## src/rtl/gsim_param.sv

```systemverilog
// Iterative Gauss-Seidel solver for the banded symmetric Toeplitz system (-1, 6, -13, 20, -13, 6, -1).
// Optional early convergence exit is enabled by defining GSIM_EARLY_EXIT_EN.
module gsim_param #(
  parameter int N       = 16,
  parameter int B_WIDTH = 16,
  parameter int X_WIDTH = 32,
  parameter int X_FRAC  = 16,
  parameter int ITER_W  = 10
) (
  input  logic                      clk,
  input  logic                      reset,
  input  logic                      in_en,
  input  logic signed [B_WIDTH-1:0] b_in,
  input  logic        [ITER_W-1:0]  iter_max,
  input  logic        [X_WIDTH-1:0] tol_in,
  output logic                      busy,
  output logic                      out_valid,
  output logic signed [X_WIDTH-1:0] x_out,
  output logic        [ITER_W-1:0]  iter_cnt
);

  localparam int IDX_W = $clog2(N);
  localparam int S_W   = X_WIDTH + 6;
  localparam int P_W   = S_W + 33;
  localparam int Q_W   = P_W - 32;
  localparam int D_W   = X_WIDTH + 1;

  localparam logic signed [S_W-1:0] C13   = S_W'(13);
  localparam logic signed [S_W-1:0] C6    = S_W'(6);
  localparam logic signed [P_W-1:0] RECIP = P_W'(64'h0CCC_CCCD);
  localparam logic signed [P_W-1:0] ROUND = P_W'(64'h8000_0000);
  localparam logic signed [Q_W-1:0] Q_MAX = Q_W'((64'sd1 <<< (X_WIDTH - 1)) - 64'sd1);
  localparam logic signed [Q_W-1:0] Q_MIN = -Q_MAX - Q_W'(1);

  typedef enum logic [1:0] {IDLE, LOAD, SWEEP, OUT} state_t;

  state_t state, state_d;

  logic        [IDX_W-1:0]   idx;
  logic        [IDX_W-1:0]   idx_inc;
  logic        [ITER_W-1:0]  sweep;
  logic        [ITER_W-1:0]  sweep_inc;
  logic        [ITER_W-1:0]  iter_eff;
  logic signed [B_WIDTH-1:0] b_mem [N];
  logic signed [X_WIDTH-1:0] x_mem [N];

  logic signed [X_WIDTH-1:0] xm [1:3];
  logic signed [X_WIDTH-1:0] xp [1:3];
  logic signed [S_W-1:0]     s_sum;
  logic signed [P_W-1:0]     prod;
  logic signed [Q_W-1:0]     q;
  logic signed [X_WIDTH-1:0] x_new;

  logic load_last, row_last, out_last, finish, converged;

  assign idx_inc   = idx + IDX_W'(1);
  assign sweep_inc = sweep + ITER_W'(1);
  assign load_last = (idx == IDX_W'(N - 1));
  assign row_last  = load_last;
  assign out_last  = load_last;
  assign finish    = (sweep_inc == iter_eff) || converged;

  // NOTE: every signal written in always_comb gets a default first, so no path can infer a latch.
  always_comb begin
    for (int k = 1; k <= 3; k++) begin
      xm[k] = '0;
      xp[k] = '0;
      if (int'(idx) - k >= 0) xm[k] = x_mem[IDX_W'(int'(idx) - k)];
      if (int'(idx) + k < N)  xp[k] = x_mem[IDX_W'(int'(idx) + k)];
    end
  end

  // Row update: S / 20 via a rounded fixed-point reciprocal, then clamp to the x range.
  always_comb begin
    s_sum = (S_W'(b_mem[idx]) <<< X_FRAC)
          + C13 * (S_W'(xm[1]) + S_W'(xp[1]))
          - C6  * (S_W'(xm[2]) + S_W'(xp[2]))
          + S_W'(xm[3]) + S_W'(xp[3]);
    prod  = P_W'(s_sum) * RECIP + ROUND;
    q     = Q_W'(prod >>> 32);
    if (q > Q_MAX)      x_new = {1'b0, {(X_WIDTH - 1){1'b1}}};
    else if (q < Q_MIN) x_new = {1'b1, {(X_WIDTH - 1){1'b0}}};
    else                x_new = X_WIDTH'(q);
  end

`ifdef GSIM_EARLY_EXIT_EN
  logic        [X_WIDTH-1:0] tol_q;
  logic        [D_W-1:0]     max_d;
  logic        [D_W-1:0]     cur_d;
  logic        [D_W-1:0]     sweep_max;
  logic signed [D_W-1:0]     diff;

  always_comb begin
    diff      = D_W'(x_new) - D_W'(x_mem[idx]);
    cur_d     = diff[X_WIDTH] ? D_W'(-diff) : D_W'(diff);
    sweep_max = (cur_d > max_d) ? cur_d : max_d;
    converged = (sweep_max <= {1'b0, tol_q});
  end

  always_ff @(posedge clk or posedge reset) begin
    if (reset) begin
      tol_q <= '0;
      max_d <= '0;
    end else begin
      if (state == IDLE && in_en) tol_q <= tol_in;
      if (state == SWEEP) max_d <= row_last ? '0 : sweep_max;
      else                max_d <= '0;
    end
  end
`else
  logic tol_unused;
  assign tol_unused = ^tol_in;
  assign converged  = 1'b0;
`endif

  // NOTE: sequential state uses non-blocking assignments so every register samples pre-edge values.
  always_ff @(posedge clk or posedge reset) begin
    if (reset) state <= IDLE;
    else       state <= state_d;
  end

  always_comb begin
    state_d = state;
    unique case (state)
      IDLE:  if (in_en) state_d = LOAD;
      LOAD:  if (!in_en) state_d = IDLE;
             else if (load_last) state_d = SWEEP;
      SWEEP: if (row_last && finish) state_d = OUT;
      OUT:   if (out_last) state_d = IDLE;
      default: state_d = IDLE;
    endcase
  end

  // NOTE: the b buffer is fully rewritten before every use, so it carries no reset.
  always_ff @(posedge clk) begin
    if ((state == IDLE || state == LOAD) && in_en) b_mem[idx] <= b_in;
  end

  always_ff @(posedge clk or posedge reset) begin
    if (reset) begin
      idx       <= '0;
      sweep     <= '0;
      iter_eff  <= '0;
      busy      <= 1'b0;
      out_valid <= 1'b0;
      x_out     <= '0;
      iter_cnt  <= '0;
      for (int i = 0; i < N; i++) x_mem[i] <= '0;
    end else begin
      unique case (state)
        IDLE: begin
          if (in_en) begin
            idx      <= IDX_W'(1);
            iter_eff <= (iter_max == '0) ? ITER_W'(1) : iter_max;
            busy     <= 1'b1;
          end
        end
        LOAD: begin
          if (!in_en) begin
            idx  <= '0;
            busy <= 1'b0;
          end else if (load_last) begin
            idx   <= '0;
            sweep <= '0;
            for (int i = 0; i < N; i++) x_mem[i] <= '0;
          end else begin
            idx <= idx_inc;
          end
        end
        SWEEP: begin
          x_mem[idx] <= x_new;
          if (row_last) begin
            idx   <= '0;
            sweep <= sweep_inc;
            // The first output word leaves on the final update edge; row 0 is already final.
            if (finish) begin
              out_valid <= 1'b1;
              x_out     <= x_mem[0];
              iter_cnt  <= sweep_inc;
            end
          end else begin
            idx <= idx_inc;
          end
        end
        OUT: begin
          if (out_last) begin
            idx       <= '0;
            out_valid <= 1'b0;
            busy      <= 1'b0;
            x_out     <= '0;
          end else begin
            idx   <= idx_inc;
            x_out <= x_mem[idx_inc];
          end
        end
        default: ;
      endcase
    end
  end

endmodule

```

## config.mk

```make
export PLATFORM = ihp-sg13g2
export DESIGN_NAME = gsim_param
export DESIGN_NICKNAME = d
export VERILOG_FILES = /design/src/rtl/gsim_param.sv
export SDC_FILE = /design/constraint.sdc
export NUM_CORES = 2
export LEC_CHECK = 0
export CELL_PAD_IN_SITES_DETAIL_PLACEMENT = 0
export CELL_PAD_IN_SITES_GLOBAL_PLACEMENT = 1
export CORE_MARGIN = 22
export CORE_UTILIZATION = 48
export CTS_CLUSTER_DIAMETER = 50
export DETAILED_ROUTE_END_ITERATION = 6
export DONT_BUFFER_PORTS = 1
export GPL_ROUTABILITY_DRIVEN = 0
export PLACE_DENSITY = 0.85
export SKIP_CTS_REPAIR_TIMING = 1
export SLEW_MARGIN = 30
export SYNTH_ARGS = -nofsm -noshare
export SYNTH_HDL_FRONTEND = slang
export SYNTH_SLANG_ARGS = --single-unit
```

## constraint.sdc

```tcl
create_clock -name clk -period 13.2 [get_ports clk]
set_input_delay 3.96 -clock clk [delete_from_list [all_inputs] [get_ports clk]]
set_output_delay 3.96 -clock clk [all_outputs]
set_load 0.05 [all_outputs]
```

# Yosys cells after proc, flatten, opt, wreduce, memory -nomap -nowiden
# Memory sizes are Yosys's and may differ from the RTL's.
# Index checks and enable logic that the tools add are counted.
[totals] ram_bits=256 wordCells=163 in_bits=61 mem_count=1 register_bits=582 output_inout_bits=44
[mem_list] memory="b_mem" words=16 width=16 read_ports=1 rd_clocked_by_memory_dff=0 wr=1 line="44" rtl="logic signed [B_WIDTH-1:0] b_mem [N];"
[classes] bitwise_logic=8 n_lt_le_gt_ge=17 n_mux=63 n_reduce_logical=18 n_mul=3 n_eq_ne=14 n_addsub=15
[op_table] cell="512-bit two-way mux" n=2
[op_table] cell="512-bit one-hot mux with 2 select lines" n=1
[op_table] cell="32-bit binary-select mux with 4-bit select" n=7
[op_table] cell="32-bit two-way mux" n=26
[op_table] cell="512-bit bitwise mux" n=1
[op_table] cell="32-bit demux with 4-bit select" n=1
[op_table] cell="32-bit by 1-bit >= comparator with 1-bit output, second input constant" n=3
[op_table] cell="32-bit by 6-bit < comparator with 1-bit output, second input constant" n=3
[op_table] cell="38-bit by 32-bit adder with 38-bit output" n=2
[op_table] cell="67-bit by 33-bit adder with 68-bit output, second input constant" n=1
[op_table] cell="38-bit by 29-bit multiplier with 67-bit output, second input constant" n=1
[op_table] cell="32-bit by 32-bit adder with 33-bit output" n=2
[op_table] cell="32-bit one-hot mux with 2 select lines" n=1
[op_table] cell="10-bit two-way mux" n=4
[op_table] cell="32-bit by 38-bit adder with 38-bit output" n=1
[op_table] cell="5-bit by 33-bit multiplier with 38-bit output, first input constant" n=1
[op_table] cell="38-bit by 37-bit subtractor with 38-bit output" n=1
[op_table] cell="36-bit by 32-bit greater-than comparator with 1-bit output, second input constant" n=1
[op_table] cell="36-bit by 32-bit < comparator with 1-bit output, second input constant" n=1
[op_table] cell="3-bit by 33-bit multiplier with 36-bit output, first input constant" n=1
[op_table] cell="4-bit by 5-bit >= comparator with 1-bit output, second input constant" n=6
[op_table] cell="4-bit inverter" n=6
[op_table] cell="10-bit one-hot mux with 2 select lines" n=1
[op_table] cell="2-bit != test, second input constant" n=8
[op_table] cell="other kinds (31)" n=56

# Depth between registers and ports, before layout
[logic_depth] depth_word=19 depth_mapped=95 depth_no_buf=56

# Worst setup path before layout
# No wires, ideal clock.
[synth_path] path_kind="register -> register" startpoint="register idx[1]" endpoint="register x_mem[399] in the netlist's numbering" n_path_buf=28 synth_period_minus_slack_ps=9626 path_stages_with_launch=84 setup_time_ps=128 required_time_ps=13072 t_arrival_ps=9497 setup_slack_ps=3574 cell_sequence="dfrbpq_1 buf_16 buf_16 buf_16 buf_16 and2_1 buf_2 xnor2_1 buf_8 mux4_1 buf_4 or2_1 buf_4 a21oi_2 a221oi_1 a221oi_1 buf_2 xnor2_1 (+48 left out) or2_1 a21o_1 nand2b_1 buf_2 or3_1 o21ai_1 a21oi_2 o21ai_1 a22oi_1 xor2_1 buf_8 nor2b_1 buf_8 buf_8 or4_1 buf_8 buf_16 o21ai_1"
[synth_between] elab_chain_cells=19 elab_cells_between_ends=68 classes_between="add/sub: 13; mul: 3; order compare: 10; eq/ne: 2; mux: 30; bitwise: 7; reduce/logical: 2; memory: 1"
[synth_lines] item="start: declaration" line="39" rtl="logic [IDX_W-1:0] idx;"
[synth_lines] item="start signal: assignment" line="167" rtl="idx <= idx_inc;"
[synth_lines] item="start signal: assignment" line="182" rtl="idx <= idx_inc;"
[synth_lines] item="start signal: assignment" line="192" rtl="idx <= idx_inc;"
[synth_lines] item="branches (longest 19 deep; another with 67-bit by 33-bit adder with 68-bit output)"
[synth_lines] item="end signal: indexed assignment" line="171" rtl="x_mem[idx] <= x_new;"
[synth_lines] item="end: declaration" line="45" rtl="logic signed [X_WIDTH-1:0] x_mem [N];"
# Parallel ways; which one is timed is not known. The select of a mux whose other input is x is not followed.
# A chain may end at the register's enable or synchronous reset.

# Final worst setup path
[layout_path] startpoint="register idx[2]" endpoint="register x_mem[455] in the netlist's numbering"
# The elaborated chain is that of the path after synthesis.

==> flow_metrics.py <==
metrics = {
    "outcome": {
        "status": "complete, but fails checks",
        "violations": "fanout limit",
    },
    "global_routing": {
        "grt_overflow": 0,
        "antenna_found_initial": 0,
        "grt_max_degree": 17,
        "first_global_vias": 101000,
        "grt.total_usage_pct": 13.7,
        "grt_pass1_wl_um": 788000,
    },
    "critical_path": {
        "path_buf_inv": 17,
        "startpoint_type": "flop",
        "required_ns": 13.48,
        "cp_common_cell": "buf_1",
        "rr_startpoint": "idx[2]",
        "arrival_ns": 12.87,
        "cp_top_family": "simple AND/OR/NAND/NOR gates",
        "crit_path_top_delay_cell": "dfrbpq_1",
        "end_kind": "flop",
        "path_class": "flop to flop",
        "crit_path_max_fanout": 8,
        "startpoint": "idx[2]",
        "critPathMaxStageDelay_ns": 0.30,
    },
    "yosys": {
        "synth.most_common_cell": "o21ai_1",
        "yosysSeqAreaShare_pct": 19.8,
        "yosysWarnings": 1,
        "synth_top_cell_area_share_pct": 19.8,
        "synth.distinct_cells": 46,
        "avgSynthCellArea_sq_um": 13.8,
        "synth_area_sq_um": 208000,
        "ys_seq_elements": 838,
        "synth_ff_type": "dfrbpq_1",
        "synth_area_leaders": "dfrbpq_1 (20%), mux4_1 (11%), xnor2_1 (9.2%)",
        "synthTopCellsByCount": "o21ai_1 (1639), a21oi_1 (1432), xnor2_1 (1318), buf_1 (1179), nand2_1 (1177)",
        "syn-instance-count": 15100,
        "yosys.area.top_type": "dfrbpq_1",
    },
    "floorplanning": {
        "row_count": 173,
        "dieArea_sq_um": 493000,
        "initial_core_util_pct": 48.3,
        "core_area_sq_um": 430000,
        "nWellTaps": 0,
        "die_w_um": 702,
        "design.portCount": 105,
        "die_y_um": 702,
    },
    "route": {
        "via_per_inst": 7.49,
        "drtPass1Iterations": 5,
        "totalWireLength_um": 555000,
        "via_count": 110000,
        "drc": 0,
        "detail-route-antenna-nets": 0,
        "drtIter0Drc": 9475,
        "wl_per_cell_um": 37.6,
    },
    "timing": {
        "fin_crit_ns": 12.59,
        "worst_pin_slew_ns": 1.37,
        "setup_viol": 0,
        "setup_tns_ns": 0,
        "final-hold-violation-count": 0,
        "drv_slew": 0,
        "fin_crit_sh_pct": 95.4,
        "fmax_ghz": 0.0794,
        "slew_headroom_pct": 45.5,
        "drv_fanout": 1,
        "fin_worst_skew_ns": 0.0196,
    },
    "final_layout": {
        "regArea_sq_um": 41100,
        "fin_nets": 14800,
        "final_core_util_pct": 47.1,
        "drive_gt1_share_pct": 5.06,
        "multiInputGateArea_sq_um": 135000,
        "fill_cells": 25500,
        "areaGrowthSynthToFinish_pct": -2.44,
        "diodes": 0,
    },
    "cts": {
        "root_buffer": "buf_16",
        "cts_max_level": 5,
        "cts-buffers-inserted": 163,
        "path_clk_slew_ns": 0.02,
        "clock_latency_ns": 0.42,
        "cts_sinks": 838,
        "clockBufferDepth": 4,
        "cts_tree": "built",
    },
    "worst_hold_path": {
        "hp-start": "sweep[4]",
        "hp-class": "flop to flop",
    },
    "placement": {
        "port_buffers": 0,
        "dp_hpwl_um": 452000,
    },
    "run": {
        "cap_viol_max_count": 0,
    },
}
[metrics by stage]
stage / setup slack (ns) / hold WS (ns) / instances / area, sq um
detailed placement: -0.501 / 0.289 / 14200 / 191000
finish: 0.611 / 0.293 / 14700 / 203000
CTS: -0.535 / 0.296 / 14400 / 199000
floorplan: 3.57 / 0.263 / 15300 / 210000
global route: -0.0555 / 0.317 / 14700 / 203000
global placement: -0.350 / 0.273 / 14200 / 191000
[worst register-to-register path: cells and delay by family, from the launching register on]
family	cells	stage delay, ns
buffers and inverters	17	3.07
DFF	1	0.30
and+or+nand+nor	22	3.56
muxes	3	0.52
AOI/OAI and AO/OA	21	3.32
xor gates and xnor gates	9	1.64
[flip-flops by register name, indices dropped and copies added, names as in the netlist]
signal	count
sweep	10
x_mem	512
iter_cnt	10
x_out	32
state	2
out_valid	1
iter_eff	10
b_mem	256
busy	1
idx	4
[metal layers]
layer   global-route usage, %  wire (um)  part of all wire, %  vias to the layer above
Metal1                      -          -                    -                    51500
Metal2                   31.4     243000                   44                    52000
Metal4                   2.03      61100                   11                      327
Metal3                   22.3     247000                   44                     6584
Metal5                  0.217       4660                 0.84                        -
[path summary, 6_finish.rpt]
| kind | to | slack [ns] | cells past startpoint |
|---|---|---|---|
| max | x_mem[455] | 0.61 | 72 |
| min | sweep[4] | 0.29 | 2 |
| max reg2reg | x_mem[455] | 0.61 | 72 |
| min reg2reg | sweep[4] | 0.29 | 2 |
| max in group asynchronous | x_mem[492] | 7.13 | 10 |
| min in group asynchronous | iter_cnt[6] | 3.72 | 1 |
[kinds of logic after synthesis]
| logic type | count (synthesis) | synth area share, % |
|---|---|---|
| xor gates and xnor gates | 1714 | 12.0 |
| and+or+nand+nor | 4578 | 19.2 |
| other | 1 | 0.00349 |
| AOI/OAI and AO/OA | 3823 | 18.0 |
| DFF | 838 | 19.8 |
| muxes | 1124 | 15.5 |
| buffers and inverters | 2991 | 15.5 |
[placed cells by master, fill, tap and decap left out, drive strengths merged, types with 209 or more instances in the layout]
cell type,netlist,layout
dfrbpq,838,838
and2,343,343
nand3,423,423
mux2,528,528
mux4,596,596
o21ai,1639,1639
inv,394,411
nor2,1088,1088
a21oi,1469,1469
nand2,1195,1195
nor3,290,290
a221oi,209,209
buf,2560,2000
or2,213,213
xnor2,1318,1318
tiehi,1,256
nand2b,280,280
xor2,396,396
a21o,298,298
[final cells by class]
cell class,count,area share [%]
tie cells,256,0.917
repair buffers,1814,7.08
clock inverters,17,0.0636
clock buffers,186,4.11
inverters,394,1.07
flip-flops and latches,838,20.3
multi-input cells,11200,66.5
Power is not shown: default switching activity piles up to over one toggle a cycle in this logic, so the estimate is an artifact.
